### config.mk
export PLATFORM = asap7
export DESIGN_NAME = inst_fetch_flat
export DESIGN_NICKNAME = d
export VERILOG_FILES = /design/src/rtl/inst_fetch_pkg.sv /design/src/rtl/inst_fetch_if.sv /design/src/rtl/inst_mem.sv /design/src/rtl/inst_fetch.sv /design/src/flat_wrapper.sv
export SDC_FILE = /design/constraint.sdc
export NUM_CORES = 1
export LEC_CHECK = 0
export BUFFER_PORTS_ARGS = -buffer_cell BUFx3_ASAP7_75t_R
export CORE_ASPECT_RATIO = 0.7
export CORE_UTILIZATION = 40
export CORNER = BC
export CTS_CLUSTER_DIAMETER = 20
export CTS_CLUSTER_SIZE = 14
export DETAILED_ROUTE_END_ITERATION = 10
export SLEW_MARGIN = 20
export SYNTH_ARGS = -nofsm -noshare
export SYNTH_HDL_FRONTEND = slang
export SYNTH_SLANG_ARGS = --single-unit
### constraint.sdc
# times in ps, capacitances in fF
create_clock -name clk -period 317 [get_ports clk]
set_clock_uncertainty 15 [all_clocks]
set_input_delay 47.55 -clock clk [delete_from_list [all_inputs] [get_ports clk]]
set_output_delay 47.55 -clock clk [all_outputs]
set_load 0.5 [all_outputs]
### src/rtl/inst_fetch_pkg.sv
`default_nettype none
// ============================================================================
// Module      : inst_fetch_pkg
// Description : Shared types and constants for the instruction fetch stage.
// Revision    : 1.0 - initial release
// ============================================================================
package inst_fetch_pkg;

   localparam int INST_W = 32;
   localparam logic [INST_W-1:0] NOP_INST = 32'h0000_0000;

   typedef enum logic [1:0] {
      ST_IDLE = 2'd0,
      ST_RUN  = 2'd1,
      ST_HALT = 2'd2
   } fetch_state_t;

endpackage
`default_nettype wire

### src/rtl/inst_fetch_if.sv
`default_nettype none
// ============================================================================
// Module      : inst_fetch_if
// Description : Control, load and instruction bus of the fetch stage.
// Revision    : 1.0 - initial release
// ============================================================================
interface inst_fetch_if #(
   parameter int ADDR_W = 5
);
   import inst_fetch_pkg::*;

   logic              Start;
   logic              Abort;
   logic              LoadEn;
   logic [ADDR_W-1:0] LoadAddr;
   logic [INST_W-1:0] LoadData;
   logic [ADDR_W:0]   ProgLen;
   logic              Stall;
   logic              JumpEn;
   logic [ADDR_W-1:0] JumpAddr;
   logic [INST_W-1:0] Inst;
   logic              InstValid;
   logic [ADDR_W:0]   PC;
   logic              Busy;
   logic              Done;

   modport master (
      output Start, Abort, LoadEn, LoadAddr, LoadData, ProgLen,
             Stall, JumpEn, JumpAddr,
      input  Inst, InstValid, PC, Busy, Done
   );

   modport slave (
      input  Start, Abort, LoadEn, LoadAddr, LoadData, ProgLen,
             Stall, JumpEn, JumpAddr,
      output Inst, InstValid, PC, Busy, Done
   );

endinterface
`default_nettype wire

### src/rtl/inst_mem.sv
`default_nettype none
// ============================================================================
// Module      : inst_mem
// Description : DEPTH x DATA_W program memory, one write port, registered read.
// Revision    : 1.0 - initial release
// ============================================================================
module inst_mem
   import inst_fetch_pkg::*;
#(
   parameter int DEPTH  = 32,
   parameter int ADDR_W = 5,
   parameter int DATA_W = INST_W
) (
   input  wire logic              clk,
   input  wire logic              rst,
   input  wire logic              i_we,
   input  wire logic [ADDR_W-1:0] i_waddr,
   input  wire logic [DATA_W-1:0] i_wdata,
   input  wire logic              i_re,
   input  wire logic [ADDR_W-1:0] i_raddr,
   input  wire logic              i_clr,
   output logic      [DATA_W-1:0] o_rdata
);

   logic [DATA_W-1:0] r_mem [DEPTH];
   logic [DATA_W-1:0] r_rdata;

   always_ff @(posedge clk) begin
      if (i_we) begin
         r_mem[i_waddr] <= i_wdata;
      end
   end

   // Read register doubles as the stage output, so clear inserts a NOP bubble.
   always_ff @(posedge clk) begin
      if (rst || i_clr) begin
         r_rdata <= NOP_INST;
      end else if (i_re) begin
         r_rdata <= r_mem[i_raddr];
      end
   end

   assign o_rdata = r_rdata;

endmodule
`default_nettype wire

### src/rtl/inst_fetch.sv
`default_nettype none
// ============================================================================
// Module      : inst_fetch
// Description : Program memory, PC and run-control FSM feeding the Controller.
// Revision    : 1.0 - initial release
// ============================================================================
module inst_fetch #(
   parameter int ADDR_W = 5,
   parameter int DEPTH  = 32
) (
   input wire logic   clk,
   input wire logic   rst,
   inst_fetch_if.slave bus
);
   import inst_fetch_pkg::*;

   localparam logic [ADDR_W:0] C_LEN_MAX = (ADDR_W+1)'(DEPTH);

   fetch_state_t      r_state;
   logic [ADDR_W:0]   r_pc;
   logic [ADDR_W:0]   r_len;
   logic              r_valid;
   logic              r_busy;
   logic              r_done;

   logic              w_in_run;
   logic              w_loadable;
   logic              w_at_end;
   logic              w_we;
   logic              w_re;
   logic              w_clr;
   logic [ADDR_W:0]   w_len_clamped;
   logic [INST_W-1:0] w_inst;

   assign w_in_run      = (r_state == ST_RUN);
   assign w_loadable    = (r_state == ST_IDLE) || (r_state == ST_HALT);
   assign w_at_end      = (r_pc >= r_len);
   assign w_len_clamped = (bus.ProgLen > C_LEN_MAX) ? C_LEN_MAX : bus.ProgLen;

   assign w_we  = w_loadable && bus.LoadEn && !bus.Abort && !rst;
   assign w_re  = w_in_run && !bus.Abort && !bus.JumpEn && !bus.Stall && !w_at_end;
   // Bubble on abort, on a jump (even when stalled) and on the halting cycle.
   assign w_clr = bus.Abort ||
                  (w_in_run && (bus.JumpEn || (!bus.Stall && w_at_end)));

   inst_mem #(
      .DEPTH  (DEPTH),
      .ADDR_W (ADDR_W),
      .DATA_W (INST_W)
   ) u_mem (
      .clk     (clk),
      .rst     (rst),
      .i_we    (w_we),
      .i_waddr (bus.LoadAddr),
      .i_wdata (bus.LoadData),
      .i_re    (w_re),
      .i_raddr (r_pc[ADDR_W-1:0]),
      .i_clr   (w_clr),
      .o_rdata (w_inst)
   );

   always_ff @(posedge clk) begin
      if (rst || bus.Abort) begin
         r_state <= ST_IDLE;
         r_pc    <= '0;
         r_len   <= '0;
         r_valid <= 1'b0;
         r_busy  <= 1'b0;
         r_done  <= 1'b0;
      end else begin
         case (r_state)
            ST_IDLE, ST_HALT: begin
               if (bus.Start) begin
                  r_state <= ST_RUN;
                  r_pc    <= '0;
                  r_len   <= w_len_clamped;
                  r_busy  <= 1'b1;
                  r_done  <= 1'b0;
               end
            end
            ST_RUN: begin
               if (bus.JumpEn) begin
                  r_pc    <= {1'b0, bus.JumpAddr};
                  r_valid <= 1'b0;
               end else if (bus.Stall) begin
                  r_pc    <= r_pc;
               end else if (w_at_end) begin
                  r_state <= ST_HALT;
                  r_valid <= 1'b0;
                  r_busy  <= 1'b0;
                  r_done  <= 1'b1;
               end else begin
                  r_pc    <= r_pc + 1'b1;
                  r_valid <= 1'b1;
               end
            end
            default: begin
               r_state <= ST_IDLE;
               r_valid <= 1'b0;
               r_busy  <= 1'b0;
               r_done  <= 1'b0;
            end
         endcase
      end
   end

   assign bus.Inst      = w_inst;
   assign bus.InstValid = r_valid;
   assign bus.PC        = r_pc;
   assign bus.Busy      = r_busy;
   assign bus.Done      = r_done;

endmodule
`default_nettype wire
### src/flat_wrapper.sv
// flat-port wrapper written by rule: the top's interface ports become plain ports
module inst_fetch_flat import inst_fetch_pkg::*;
#(
   parameter int ADDR_W = 5,
   parameter int DEPTH  = 32
)
  (clk, rst, bus_Start, bus_Abort, bus_LoadEn, bus_LoadAddr, bus_LoadData, bus_ProgLen, bus_Stall, bus_JumpEn, bus_JumpAddr, bus_Inst, bus_InstValid, bus_PC, bus_Busy, bus_Done);
  inst_fetch_if #(.ADDR_W(ADDR_W)) bus_i ();
  input wire logic clk;
  input wire logic rst;
  input wire logic [$bits(bus_i.Start)-1:0] bus_Start;
  input wire logic [$bits(bus_i.Abort)-1:0] bus_Abort;
  input wire logic [$bits(bus_i.LoadEn)-1:0] bus_LoadEn;
  input wire logic [$bits(bus_i.LoadAddr)-1:0] bus_LoadAddr;
  input wire logic [$bits(bus_i.LoadData)-1:0] bus_LoadData;
  input wire logic [$bits(bus_i.ProgLen)-1:0] bus_ProgLen;
  input wire logic [$bits(bus_i.Stall)-1:0] bus_Stall;
  input wire logic [$bits(bus_i.JumpEn)-1:0] bus_JumpEn;
  input wire logic [$bits(bus_i.JumpAddr)-1:0] bus_JumpAddr;
  output wire logic [$bits(bus_i.Inst)-1:0] bus_Inst;
  output wire logic [$bits(bus_i.InstValid)-1:0] bus_InstValid;
  output wire logic [$bits(bus_i.PC)-1:0] bus_PC;
  output wire logic [$bits(bus_i.Busy)-1:0] bus_Busy;
  output wire logic [$bits(bus_i.Done)-1:0] bus_Done;
  assign bus_i.Start = bus_Start;
  assign bus_i.Abort = bus_Abort;
  assign bus_i.LoadEn = bus_LoadEn;
  assign bus_i.LoadAddr = bus_LoadAddr;
  assign bus_i.LoadData = bus_LoadData;
  assign bus_i.ProgLen = bus_ProgLen;
  assign bus_i.Stall = bus_Stall;
  assign bus_i.JumpEn = bus_JumpEn;
  assign bus_i.JumpAddr = bus_JumpAddr;
  assign bus_Inst = bus_i.Inst;
  assign bus_InstValid = bus_i.InstValid;
  assign bus_PC = bus_i.PC;
  assign bus_Busy = bus_i.Busy;
  assign bus_Done = bus_i.Done;
  inst_fetch #(.ADDR_W(ADDR_W), .DEPTH(DEPTH)) u_core (.clk(clk), .rst(rst), .bus(bus_i));
endmodule
---- After elaboration in Yosys (flattened, before gate mapping) ----
Memories as Yosys holds them, arrays and structs flattened. A register that Yosys moved wholly into a read port is not among the register bits.
Index checks and enable logic that the tools add are counted.
operators by class
  equality and inequality tests ........... 8
  muxes and demuxes ....................... 27
  reductions and logical operators ........ 26
  bitwise gates (word level) .............. 1
  add/sub/neg operators ................... 1
  order comparisons ....................... 2
operators by type and width
  operator               count
  $mux W6                5
  $mux W1                13
  $pmux W6 S2            1
  $logic_and A1 B1 Y1    9
  $mux W2                4
  $ne A2 B2 Y1 const B   4
  $reduce_and A4 Y1      2
  $add A6 B1 Y6 const B  1
  $ge A6 B6 Y1           1
  $gt A6 B6 Y1 const B   1
  $ne A3 B3 Y1 const B   2
  $pmux W1 S2            3
  $logic_not A1 Y1       5
  $logic_or A1 B1 Y1     5
  $pmux W2 S2            1
  $reduce_and A2 Y1      2
  $eq A2 B1 Y1 const B   1
  $eq A2 B2 Y1 const B   1
  $logic_not A2 Y1       1
  $reduce_bool A2 Y1     1
  $reduce_or A2 Y1       1
  $not A1 Y1             1
storage, ports and cells
  bits of input ports ..................... 55
  memory bits (writable) .................. 1024
  output and inout port bits .............. 41
  word-level logic and storage cells ...... 72
  memories kept ........................... 1
  register bits after elaboration ......... 17
memories
  memory              words  bits a word  rd ports  clocked after Yosys merged registers in  write ports  line            RTL
  u_core.u_mem.r_mem  32     32           1         1                                        1            inst_mem.sv:25  logic [DATA_W-1:0] r_mem [DEPTH];

---- Logic depth before layout (Yosys ltp) ----
Gate-level depths: netlist of run 1.
  depth in word-level cells ............... 7
  depth in mapped cells ................... 9
  mapped depth without buffers ............ 6

---- Hierarchy ----
Synthesis of run 1 repeated with hierarchy kept, for this count alone.
second synthesis, totals
  cells, all modules ...................... 5467
  area total of the unflattened synthesis .. 698.324 µm²
by module, submodules not included
  module      times used  cells each  area each (µm²)
  inst_mem    1           5343        683.729
  inst_fetch  1           124         14.595

---- Least setup slack after synthesis of run 1 ----
No wires, ideal clock.
  kind .................................... register to register
  start point ............................. reg u_core.r_pc[1], in the netlist u_core.bus.PC[1]
  end point ............................... reg u_core.u_mem.r_rdata[31], in the netlist u_core.u_mem.o_rdata[31] (read register of u_core.u_mem.r_mem)
  data required time ...................... 286.8 ps
  cell stages (with the launch flop) ...... 9
  library setup time ...................... 15.2 ps
  arrival ................................. 215.6 ps
  path slack .............................. 71.2 ps
  cells stage by stage .................... DFFHQNx1 -> BUFx3 -> AND2x2 -> BUFx3 -> BUFx2 -> AO221x1 -> OA221x2 -> AOI211x1 -> OA211x2
between the ends
  word-level cells in the longest chain between the ends .. 6
  elaborated cells on any way between the ends .. 8
  classes of those cells .................. order compare (1); reduce/logical (7)
ends and longest elaborated chain
  element                   line              RTL
  start: declaration        inst_fetch.sv:20  logic [ADDR_W:0] r_pc;
  start signal: assignment  inst_fetch.sv:83  r_pc <= {1'b0, bus.JumpAddr};
  start signal: assignment  inst_fetch.sv:86  r_pc <= r_pc;
  start signal: assignment  inst_fetch.sv:93  r_pc <= r_pc + 1'b1;
  $ge A6 B6 Y1              inst_fetch.sv:37  assign w_at_end = (r_pc >= r_len);
  $logic_and A1 B1 Y1       inst_fetch.sv:44  (w_in_run && (bus.JumpEn || (!bus.Stall && w_at_end)));
  $logic_or A1 B1 Y1        inst_fetch.sv:44
  $logic_and A1 B1 Y1       inst_fetch.sv:44
  $logic_or A1 B1 Y1        inst_fetch.sv:43  assign w_clr = bus.Abort ||
  $logic_or A1 B1 Y1        inst_mem.sv:36    if (rst || i_clr) begin
  end: declaration          inst_mem.sv:26    logic [DATA_W-1:0] r_rdata;
Several ways; a longest one is shown, not always the timed one.
A chain may end at the register's enable or synchronous reset.

---- Worst setup path in the final report of run 1 ----
  start point ............................. reg u_core.r_pc[1], in the netlist u_core.bus.PC[1]
  end point ............................... reg u_core.u_mem.r_rdata[19], in the netlist u_core.u_mem.o_rdata[19] (read register of u_core.u_mem.r_mem)
Same word-level chain as after synthesis.

==> results of run 1 <==
[synth_stat cells (2+ instances only)]
library cell,number
AO21x1,1375
DFFHQNx1,1071
NOR2x1,1033
BUFx2,489
AND2x2,256
AO221x1,222
AND3x1,103
OA211x2,101
OAI21x1,61
INVx1,57
BUFx3,41
NAND2x1,41
OA21x2,39
AND4x1,38
AO22x1,37
AO32x1,32
AO31x2,31
NOR3x1,31
OR3x1,12
BUFx6f,9
OR2x2,8
AND5x1,5
AOI21x1,4
AOI22x1,4
AO211x2,3
AOI221x1,3
BUFx12f,3
AO222x2,2
AOI211x1,2
INVx2,2
[layout by cell type, fill, tap and decap left out, types with 3 or more instances in the layout]
cell type  count
BUFx3        217
OA21x2        39
AO32x1        32
AND4x2         4
DFFHQNx3       4
BUFx16f        9
AO221x1      222
AO21x1      1375
BUFx6f       100
OAI21x1       61
AOI22x1        4
INVx1         54
AO211x2        3
NOR2x1      1033
AND3x1       103
INVx2          3
DFFHQNx1    1066
NOR3x1        31
AND2x2       256
BUFx2        135
OR3x1         12
NAND2x1       41
AND5x1         5
OR2x2          8
AO31x2        31
AND4x1        34
AO22x1        37
AOI21x1        4
AOI221x1       3
OA211x2      101
BUFx24        83
[power by group through the flow]
| stage | Clock, mW | Combinational, mW | Sequential, mW |
|---|---|---|---|
| 6_report | 5.64 | 1.69 | 6.60 |
| 5_1_grt | 5.82 | 1.77 | 6.63 |
| 4_1_cts | 5.65 | 1.68 | 6.60 |
| 3_5_place_dp | 0 | 1.64 | 6.75 |
| 3_3_place_gp | 0 | 1.63 | 6.75 |
| 2_1_floorplan | 0 | 1.53 | 6.70 |
[kinds of logic (layout without fill, tap and decap cells)]
kind of cell    count (synthesis)  after routing  synth area share [%]
xor+xnor                        1              1                0.0233
flops                        1071           1071                  45.4
compound gates               1919           1919                  28.3
fa+ha+maj                       1              1                0.0191
simple gates                 1529           1529                  19.9
buf+inv                       601            607                  6.38
[registers in the layout (all words and copies together), names as in the netlist]
register	count
u_core.bus.PC	6
u_core.u_mem.o_rdata	32
u_core.r_len	6
u_core.r_state	2
u_core.u_mem.r_mem	1024
u_core.bus.InstValid	1
[metal layers]
metal / global-route usage, % / wire length (um)
M7: 0 / 1
M6: 0 / 0
M5: 1.49 / 336
M4: 2.44 / 2060
M3: 22.1 / 8580
M2: 32.0 / 8440
[area by class of cell]
cell class	count	area (sq um)
Sequential cell	1071	312
Tap cell	321	9.36
Inverter	59	2.68
Clock inverter	4	1.02
Multi-Input combinational cell	3450	332
Timing Repair Buffer	448	44.2
Fill cell	7916	971
Clock buffer	96	38.4
[metrics by stage]
stage               setup slack [ps]  util [%]
floorplan                       71.2         -
global placement                26.8      40.4
detailed placement              28.5      40.4
CTS                             5.25      43.2
global route                    2.82      43.3
finish                         -16.6      43.3
[worst reg2reg max path, stage delays in order, from the launching register on]
cell,delay (ps)
DFFHQNx3,62
BUFx3,25
BUFx6f,15
BUFx6f,18
AND2x2,86
AO21x1,16
AO221x1,19
OA211x2,28
NOR3x1,11
OA211x2,24
[how the worst max path moves through the flow]
stage | slack [ps] | end | cells past startpoint | start
floorplan | 71 | u_core.u_mem.o_rdata[31]$_SDFFE_PP0P_ | 8 | u_core.bus.PC[1]$_SDFFE_PP0P_
global placement | 27 | u_core.u_mem.o_rdata[30]$_SDFFE_PP0P_ | 8 | u_core.bus.PC[1]$_SDFFE_PP0P_
detailed placement | 28 | u_core.u_mem.o_rdata[23]$_SDFFE_PP0P_ | 7 | u_core.bus.PC[1]$_SDFFE_PP0P_
CTS | 5 | bus_PC[1] | 4 | u_core.bus.PC[1]$_SDFFE_PP0P_
global route | 3 | bus_PC[0] | 3 | u_core.bus.PC[0]$_SDFFE_PP0P_
finish | -17 | u_core.u_mem.o_rdata[19]$_SDFFE_PP0P_ | 9 | u_core.bus.PC[1]$_SDFFE_PP0P_
[what timing repair did]
action,in CTS,in global routing
hold buffers,128,0
setup buffers,0,3
endpoints found under the setup margin,0,1
hold endpoints to repair,1033,0
==> impl_metrics.env, run 1 <==
export IMPL_switchingPower_mw=3.08
export IMPL_placed_area_sq_um=691
export IMPL_slew_headroom_pct=52.2
export IMPL_hpwl_mm=11.6
export IMPL_crit_chain="BUFx3, BUFx6f, BUFx6f, AND2x2, AO21x1, AO221x1, OA211x2, NOR3x1, OA211x2"
export IMPL_clk_pin_slew_ps=12
export IMPL_fin_crit_sh_pct=105
export IMPL_totalWireLength_mm=19.4
export IMPL_cts_resized=0
export IMPL_status="finished with violations"
export IMPL_yosys_warnings=1
export IMPL_start_kind="flip-flop"
export IMPL_root_buffer="BUFx16f"
export IMPL_wl_per_cell_um=3.56
export IMPL_p_int_mw=10.9
export IMPL_layout_drive_gt1_share_pct=19.7
export IMPL_antenna_cells=0
export IMPL_r2r_end="u_core.u_mem.o_rdata[19]$_SDFFE_PP0P_"
export IMPL_cts_max_level=3
export IMPL_ios=96
export IMPL_worstHoldEndpoint="u_core.u_mem.r_mem[17][10]$_DFFE_PP_"
export IMPL_max_freq_ghz=3.00
export IMPL_grt_max_degree=97
export IMPL_port_buffers=95
export IMPL_gp_congestion=0.586
export IMPL_rr_startpoint="u_core.bus.PC[1]$_SDFFE_PP0P_"
export IMPL_antenna_left=0
export IMPL_arrival_ps=381
export IMPL_reg2reg_depth=9
export IMPL_synthTopCellsByArea="DFFHQNx1 45%, AO21x1 17%, NOR2x1 13%"
export IMPL_fp_coreArea_sq_um=1710
export IMPL_switching_share_pct=22.1
export IMPL_first_global_vias=40100
export IMPL_hold_start="bus_LoadData[10]"
export IMPL_syn_num_nets=5177
export IMPL_finalSetupTns_ps=-63.7
export IMPL_power_density_nw_per_um2=18800
export IMPL_ir_worst_vdd_v=0.00764
export IMPL_final_cells=5449
export IMPL_crit_required_ps=364
export IMPL_cpPeakStageDelay_ps=62
export IMPL_drt_pass1_iterations=6
export IMPL_die_w_um=51.6
export IMPL_syn_area_sq_um=688
export IMPL_cpLargestDelayFamily="compound AO/OA/AOI/OAI gates"
export IMPL_dieHeight_um=36.7
export IMPL_maxCapViolCount=0
export IMPL_synth_top_cell_area_share_pct=45.4
export IMPL_grt_pass1_wl_mm=27.2
export IMPL_die_area_sq_um=1890
export IMPL_cts_buffer_depth=3
export IMPL_power_share_combinational_pct=12.1
export IMPL_crit_type="flip-flop to flip-flop"
export IMPL_synth_area_leader_cell="DFFHQNx1"
export IMPL_ys_types=37
export IMPL_cts_tree="built"
export IMPL_crit_buf_inv=3
export IMPL_hold_viol=0
export IMPL_grtUsageTotal_pct=11.9
export IMPL_hp_class="input port to flip-flop"
export IMPL_violations="negative setup slack"
export IMPL_start_util_pct=40.2
export IMPL_setup_violations=7
export IMPL_synthFlopType="DFFHQNx1"
export IMPL_p_leak_nw=490
export IMPL_place_inst=5218
export IMPL_tightest_slew_ps=153
export IMPL_rsz0062_at_grt="no"
export IMPL_power_frac_clock_pct=40.5
export IMPL_clk_latency_ps=77
export IMPL_drtIter0Drc=1480
export IMPL_endpoint_kind="flip-flop"
export IMPL_avgSynthCellArea_sq_um=0.134
export IMPL_syn_inst=5122
export IMPL_p_total_mw=13.9
export IMPL_crit_fanout=44
export IMPL_finalNetCount=5171
export IMPL_vias=48600
export IMPL_overflow=0
export IMPL_ff2ff_setup_slack_ps=-17
export IMPL_design_area_sq_um=740
export IMPL_syn_to_final_growth_pct=7.54
export IMPL_layout_min_cycle_time_ps=334
export IMPL_ys_seq_elements=1071
export IMPL_std_cell_rows=128
export IMPL_via_per_inst=8.92
export IMPL_hold_ws_ps=10.4
export IMPL_drcViolationCount=0
export IMPL_layout_setup_ws_ps=-16.6
export IMPL_slowest_stage="DFFHQNx3"
export IMPL_seq_area_frac_synth_pct=45.4
export IMPL_synthArstFlopShare_pct=0
export IMPL_clock_sinks=1071
export IMPL_hold_depth=3
export IMPL_maxSlewViolCount=0
export IMPL_p_seq_share_pct=47.4
export IMPL_numCtsBuffers=86
No activity file was read; power rests on OpenSTA's default activity.
==> run 2: changes to the inputs <==
Settings changed: ABC_AREA set to 1.
==> run 2 against run 1 <==
  * Critical path depth grew 2
  * Register-to-register slack gained 14 ps
  * Area after synthesis is 10% higher
  * Clock power is essentially flat
  * Power down 5.5%
  * The flow still finishes with violations (negative setup slack)
  * Via count is 6.1% higher
  * Design area rose by 11%
  * Die area up 9.8%
  * Sequential power decreased by 8.6%
  * Wire length increased by 0.98%
  * Largest power group unchanged
  * Combinational power decreased by 11%
==> impl_metrics.env, run 2 <==
export IMPL_status="finished with violations"
export IMPL_violations="negative setup slack"
export IMPL_die_area_sq_um=2080
export IMPL_ys_top_cells_by_count="1216 x NAND2x1, 1071 x DFFHQNx1, 991 x OA21x2"
export IMPL_dr_wl_m3_mm=8.89
export IMPL_seq_area_frac_synth_pct=41.1
export IMPL_ir_worst_vdd_v=0.00981
export IMPL_finalNetCount=5781
export IMPL_clk_pin_slew_ps=13
export IMPL_p_total_mw=13.2
export IMPL_reg2reg_depth=11
export IMPL_max_freq_ghz=3.13
export IMPL_drtIter0Drc=655
export IMPL_totalWireLength_mm=19.6
export IMPL_routedLengthm2_mm=8.84
export IMPL_slew_headroom_pct=26.3
export IMPL_antenna_cells=0
export IMPL_port_buffers=95
export IMPL_maxCapViolCount=0
export IMPL_hp_class="input port to flip-flop"
export IMPL_hold_ws_ps=12.8
export IMPL_hold_viol=0
export IMPL_syn_to_final_growth_pct=8.21
export IMPL_gp_congestion=0.561
export IMPL_first_global_vias=44300
export IMPL_antenna_left=0
export IMPL_synth_top_cell_area_share_pct=41.1
export IMPL_grt_max_degree=53
export IMPL_syn_inst=5647
export IMPL_cts_max_level=3
export IMPL_synthTopCellsByArea="DFFHQNx1 41%, NAND2x1 14%, OA21x2 13%"
export IMPL_ys_seq_elements=1071
export IMPL_setup_violations=1
export IMPL_cpPeakStageDelay_ps=53
export IMPL_placed_area_sq_um=770
export IMPL_p_leak_nw=585
export IMPL_via_per_inst=8.40
export IMPL_cts_buffer_depth=3
export IMPL_start_kind="flip-flop"
export IMPL_p_int_mw=10.2
export IMPL_power_frac_clock_pct=42.7
export IMPL_hold_depth=4
export IMPL_yosysMostFrequentCell="NAND2x1"
export IMPL_synth_area_leader_cell="DFFHQNx1"
export IMPL_crit_type="flip-flop to flip-flop"
export IMPL_avgSynthCellArea_sq_um=0.134
export IMPL_finalSetupTns_ps=-2.36
export IMPL_maxSlewViolCount=0
export IMPL_largest_reg_flops=1024
export IMPL_slowest_stage="DFFHQNx3"
export IMPL_rsz0062_at_grt="no"
export IMPL_place_inst=5879
export IMPL_root_buffer="BUFx16f"
export IMPL_mostFrequentLayoutCell="NAND2x1"
export IMPL_std_cell_rows=134
export IMPL_fin_crit_sh_pct=101
export IMPL_start_util_pct=40.3
export IMPL_tightest_slew_ps=236
export IMPL_largest_register="u_core.u_mem.r_mem"
export IMPL_power_share_combinational_pct=11.5
export IMPL_numCtsBuffers=86
export IMPL_final_cells=6143
export IMPL_synthArstFlopShare_pct=0
export IMPL_switching_share_pct=22.6
export IMPL_layout_setup_ws_ps=-2.36
export IMPL_layout_common_cells="1189 x NAND2x1, 1066 x DFFHQNx1, 991 x OA21x2"
export IMPL_p_seq_share_pct=45.8
export IMPL_endpoint_kind="flip-flop"
export IMPL_ios=96
export IMPL_design_area_sq_um=821
export IMPL_drcViolationCount=0
export IMPL_cts_tree="built"
export IMPL_crit_chain="BUFx6f, NOR2x2, BUFx6f, NAND2x1, NAND2x1, AO32x1, BUFx2, NOR2x1, BUFx2, NOR2x1, BUFx2"
export IMPL_grt_pass1_wl_mm=28.3
export IMPL_syn_area_sq_um=759
export IMPL_die_w_um=54.1
export IMPL_yosys_warnings=1
export IMPL_crit_required_ps=381
export IMPL_hpwl_mm=12.3
export IMPL_arrival_ps=384
export IMPL_power_density_nw_per_um2=16000
export IMPL_synthFlopType="DFFHQNx1"
export IMPL_switchingPower_mw=2.98
export IMPL_drt_pass1_iterations=4
export IMPL_dieHeight_um=38.4
export IMPL_layout_min_cycle_time_ps=319
export IMPL_syn_num_nets=5702
export IMPL_ys_types=30
export IMPL_cpMostUsedCell="BUFx2"
export IMPL_vias=51600
export IMPL_clock_sinks=1071
export IMPL_route_m4_wl_mm=1.58
export IMPL_clk_latency_ps=81
export IMPL_layout_drive_gt1_share_pct=33.7
export IMPL_fp_coreArea_sq_um=1880
export IMPL_overflow=0
export IMPL_grtUsageTotal_pct=11.1
export IMPL_crit_fanout=43
export IMPL_wl_per_cell_um=3.19
run 2: worst max-delay path, delay by kind of cell, from the launching register on:
| family | cells | cell delay (ps) |
|---|---|---|
| AOI/OAI and AO/OA | 1 | 25 |
| and+or+nand+nor | 5 | 79 |
| buffers and inverters | 5 | 101 |
| DFF | 1 | 53 |
run 2: worst paths after layout:
| kind | startpoint | to | slack (ps) |
|---|---|---|---|
| worst max-delay path | u_core.bus.PC[0]$_SDFFE_PP0P_ | u_core.bus.PC[3]$_SDFFE_PP0P_ | -2 |
| worst min-delay path | bus_LoadData[22] | u_core.u_mem.r_mem[22][22]$_DFFE_PP_ | 13 |
| worst max register to register | u_core.bus.PC[0]$_SDFFE_PP0P_ | u_core.bus.PC[3]$_SDFFE_PP0P_ | -2 |
| worst min register to register | u_core.u_mem.r_mem[10][24]$_DFFE_PP_ | u_core.u_mem.r_mem[10][24]$_DFFE_PP_ | 29 |
run 2: power by group through the flow:
stage	clock network (mW)	registers, mW	logic (mW)
after floorplan	0	6.16	1.31
after global placement	0	6.19	1.44
after detailed placement	0	6.19	1.45
after CTS	5.65	6.04	1.50
after global routing	5.82	6.05	1.58
final	5.62	6.03	1.51
run 2: routing by layer:
layer	share of wire, %	vias to the layer above	track usage [%]
M1	-	18900	-
M2	45	29800	30.1
M3	45	2654	21.0
M4	8.1	274	2.07
M5	1.5	2	1.19
M6	0	2	0
M7	0.010	-	0
run 2: cells by family (layout without fill, tap and decap cells):
family                     count (synthesis)  count (layout)  synth area share (%)
xor gates and xnor gates                   1               1                0.0211
DFF                                     1071            1071                  41.1
adders and majority gates                  1               1                0.0173
and+or+nand+nor                         1765            1765                  20.8
buffers and inverters                    682             774                  6.13
AOI/OAI and AO/OA                       2127            2127                  31.9
run 2: repair_timing:
item,in CTS,in global routing
hold endpoints to repair,966,0
endpoints found under the setup margin,3,1
resized for setup,6,2
setup buffers,2,0
hold buffers,162,0
run 2: per-stage QoR:
| stage | setup WS, ps | utilization (%) |
|---|---|---|
| after floorplan | 84.6 | - |
| after global placement | 31.7 | 40.9 |
| after detailed placement | 29.4 | 40.9 |
| after CTS | 0.244 | 43.7 |
| after global routing | 1.78 | 43.7 |
| final | -2.36 | 43.7 |
run 2: final cells by class:
| type | count | area [sq um] |
|---|---|---|
| fill | 8843 | 1060 |
| clock buffer | 96 | 38.0 |
| tap | 404 | 11.8 |
| multi-input combinational | 3894 | 402 |
| inverter | 155 | 7.29 |
| timing repair buffer | 518 | 49.0 |
| sequential | 1071 | 312 |
| clock inverter | 5 | 0.933 |
==> run 3: changes to the inputs <==
Settings changed: RECOVER_POWER set to 50.
==> run 3 against run 2 <==
  * The flow now finishes without violations
  * Combinational power about the same
  * Die area unchanged
  * Design area decreased by 0.66%
  * Power about the same
  * Critical path depth unchanged
  * Critical endpoint unchanged
==> impl_metrics.env, run 3 (synthesis gave the netlist of run 2 again) <==
export IMPL_worstHoldEndpoint="u_core.u_mem.r_mem[3][29]$_DFFE_PP_"
export IMPL_ff2ff_setup_slack_ps=3
export IMPL_largest_reg_flops=1024
export IMPL_ios=96
export IMPL_numCtsBuffers=86
export IMPL_rsz0062_at_grt="no"
export IMPL_max_freq_ghz=3.19
export IMPL_crit_fanout=43
export IMPL_layout_common_cells="1221 x NAND2x1, 1066 x DFFHQNx1, 991 x OA21x2"
export IMPL_tightest_slew_ps=248
export IMPL_hold_viol=0
export IMPL_hp_class="input port to flip-flop"
export IMPL_p_leak_nw=572
export IMPL_antenna_cells=0
export IMPL_hold_start="bus_LoadData[29]"
export IMPL_vias=51600
export IMPL_setup_violations=0
export IMPL_arrival_ps=378
export IMPL_rr_startpoint="u_core.bus.PC[0]$_SDFFE_PP0P_"
export IMPL_finalSetupTns_ps=0
export IMPL_power_share_combinational_pct=11.4
export IMPL_hold_ws_ps=13.0
export IMPL_grt_max_degree=53
export IMPL_cpPeakStageDelay_ps=53
export IMPL_r2r_end="u_core.bus.PC[3]$_SDFFE_PP0P_"
export IMPL_cts_buffer_depth=3
export IMPL_antenna_left=0
export IMPL_drtIter0Drc=660
export IMPL_fin_crit_sh_pct=99.0
export IMPL_clk_pin_slew_ps=12
export IMPL_dieHeight_um=38.4
export IMPL_hpwl_mm=12.3
export IMPL_crit_required_ps=381
export IMPL_layout_min_cycle_time_ps=314
export IMPL_clk_latency_ps=80
export IMPL_cts_max_level=3
export IMPL_via_per_inst=8.39
export IMPL_start_util_pct=40.3
export IMPL_cts_tree="built"
export IMPL_start_kind="flip-flop"
export IMPL_cpLargestDelayFamily="buffers and inverters"
export IMPL_cpMostUsedCell="BUFx2"
export IMPL_root_buffer="BUFx16f"
export IMPL_port_buffers=95
export IMPL_clock_sinks=1071
export IMPL_totalWireLength_mm=19.6
export IMPL_fillCellCount=8921
export IMPL_hold_depth=5
export IMPL_switching_share_pct=22.6
export IMPL_p_int_mw=10.2
export IMPL_finalNetCount=5781
export IMPL_grtUsageTotal_pct=11.1
export IMPL_reg2reg_depth=11
export IMPL_die_w_um=54.1
export IMPL_grt_pass1_wl_mm=28.3
export IMPL_layout_drive_gt1_share_pct=33.1
export IMPL_status="finished clean"
export IMPL_ir_worst_vdd_v=0.00980
export IMPL_slowest_stage="DFFHQNx3"
export IMPL_crit_chain="BUFx6f, NOR2x2, BUFx6f, NAND2x1, NAND2x1, AO32x1, BUFx2, NOR2x1, BUFx2, NOR2x1, BUFx2"
export IMPL_p_seq_share_pct=45.8
export IMPL_crit_type="flip-flop to flip-flop"
export IMPL_slew_headroom_pct=22.6
export IMPL_maxSlewViolCount=0
export IMPL_overflow=0
export IMPL_drcViolationCount=0
export IMPL_switchingPower_mw=2.98
export IMPL_power_density_nw_per_um2=16100
export IMPL_wl_per_cell_um=3.20
export IMPL_syn_to_final_growth_pct=7.49
export IMPL_power_frac_clock_pct=42.7
export IMPL_largest_register="u_core.u_mem.r_mem"
export IMPL_die_area_sq_um=2080
export IMPL_std_cell_rows=134
export IMPL_endpoint_kind="flip-flop"
export IMPL_drt_pass1_iterations=5
export IMPL_maxCapViolCount=0
export IMPL_crit_buf_inv=5
export IMPL_gp_congestion=0.561
export IMPL_first_global_vias=44300
export IMPL_fp_coreArea_sq_um=1880
export IMPL_mostFrequentLayoutCell="NAND2x1"
==> run 3: per-layer routing <==
| metal | routed length, um | part of all wire [%] | vias up | track usage, % |
|---|---|---|---|---|
| M1 | - | - | 18900 | - |
| M2 | 8890 | 45 | 29800 | 30.1 |
| M3 | 8900 | 45 | 2587 | 21.0 |
| M4 | 1550 | 7.9 | 279 | 2.07 |
| M5 | 304 | 1.5 | 0 | 1.19 |
| M6 | 0 | 0 | 0 | 0 |
| M7 | 0 | 0 | - | 0 |
==> run 3: through the flow <==
| stage | setup slack, ps | std cells | util (%) | power, mW | area (sq um) |
|---|---|---|---|---|---|
| after global placement | 31.7 | 5879 | 40.9 | 7.63 | 770 |
| after floorplan | 84.6 | 5647 | - | 7.48 | 759 |
| after global routing | 1.78 | 6143 | 43.4 | 13.4 | 816 |
| after detailed placement | 29.4 | 5879 | 40.9 | 7.64 | 770 |
| final | 3.14 | 6143 | 43.4 | 13.2 | 816 |
| after CTS | 0.244 | 6143 | 43.7 | 13.2 | 821 |
==> run 3: worst min-delay path, delay by kind of cell <==
family	cells	cell delay (ps)
compound gates	1	17
buf+inv	4	50
==> run 3: worst max-delay path by stage <==
stage,cells after the start,endpoint,start
final,11,u_core.bus.PC[3]$_SDFFE_PP0P_,u_core.bus.PC[0]$_SDFFE_PP0P_
after global routing,11,u_core.bus.PC[3]$_SDFFE_PP0P_,u_core.bus.PC[0]$_SDFFE_PP0P_
after CTS,3,bus_PC[4],u_core.bus.PC[4]$_SDFFE_PP0P_
after floorplan,7,u_core.u_mem.r_mem[18][11]$_DFFE_PP_,bus_Abort
after detailed placement,8,u_core.u_mem.o_rdata[1]$_SDFFE_PP0P_,u_core.bus.PC[0]$_SDFFE_PP0P_
after global placement,8,u_core.u_mem.o_rdata[1]$_SDFFE_PP0P_,u_core.bus.PC[0]$_SDFFE_PP0P_
==> run 3: repair_timing <==
| item | in CTS | in global routing |
|---|---|---|
| gates resized for setup | 6 | 2 |
| endpoints found under the setup margin | 3 | 1 |
| pin swaps | 0 | 0 |
| hold buffers | 162 | 0 |
| endpoints found under the hold margin | 966 | 0 |
| setup buffers | 2 | 0 |
==> run 3: power by group through the flow <==
stage / registers (mW) / logic [mW] / clock network [mW]
floorplan: 6.16 / 1.31 / 0
detailed placement: 6.19 / 1.45 / 0
global placement: 6.19 / 1.44 / 0
global route: 6.05 / 1.57 / 5.82
finish: 6.03 / 1.51 / 5.63
CTS: 6.04 / 1.50 / 5.65
==> run 3: area by class of cell <==
cell class | count | area (sq um) | area share [%]
Sequential cell | 1071 | 312 | 38.3
Clock buffer | 96 | 38.0 | 4.66
Tap cell | 404 | 11.8 | 1.44
Inverter | 155 | 7.28 | 0.892
Timing Repair Buffer | 518 | 45.5 | 5.57
Multi-Input combinational cell | 3894 | 400 | 49.0
Clock inverter | 5 | 0.933 | 0.114
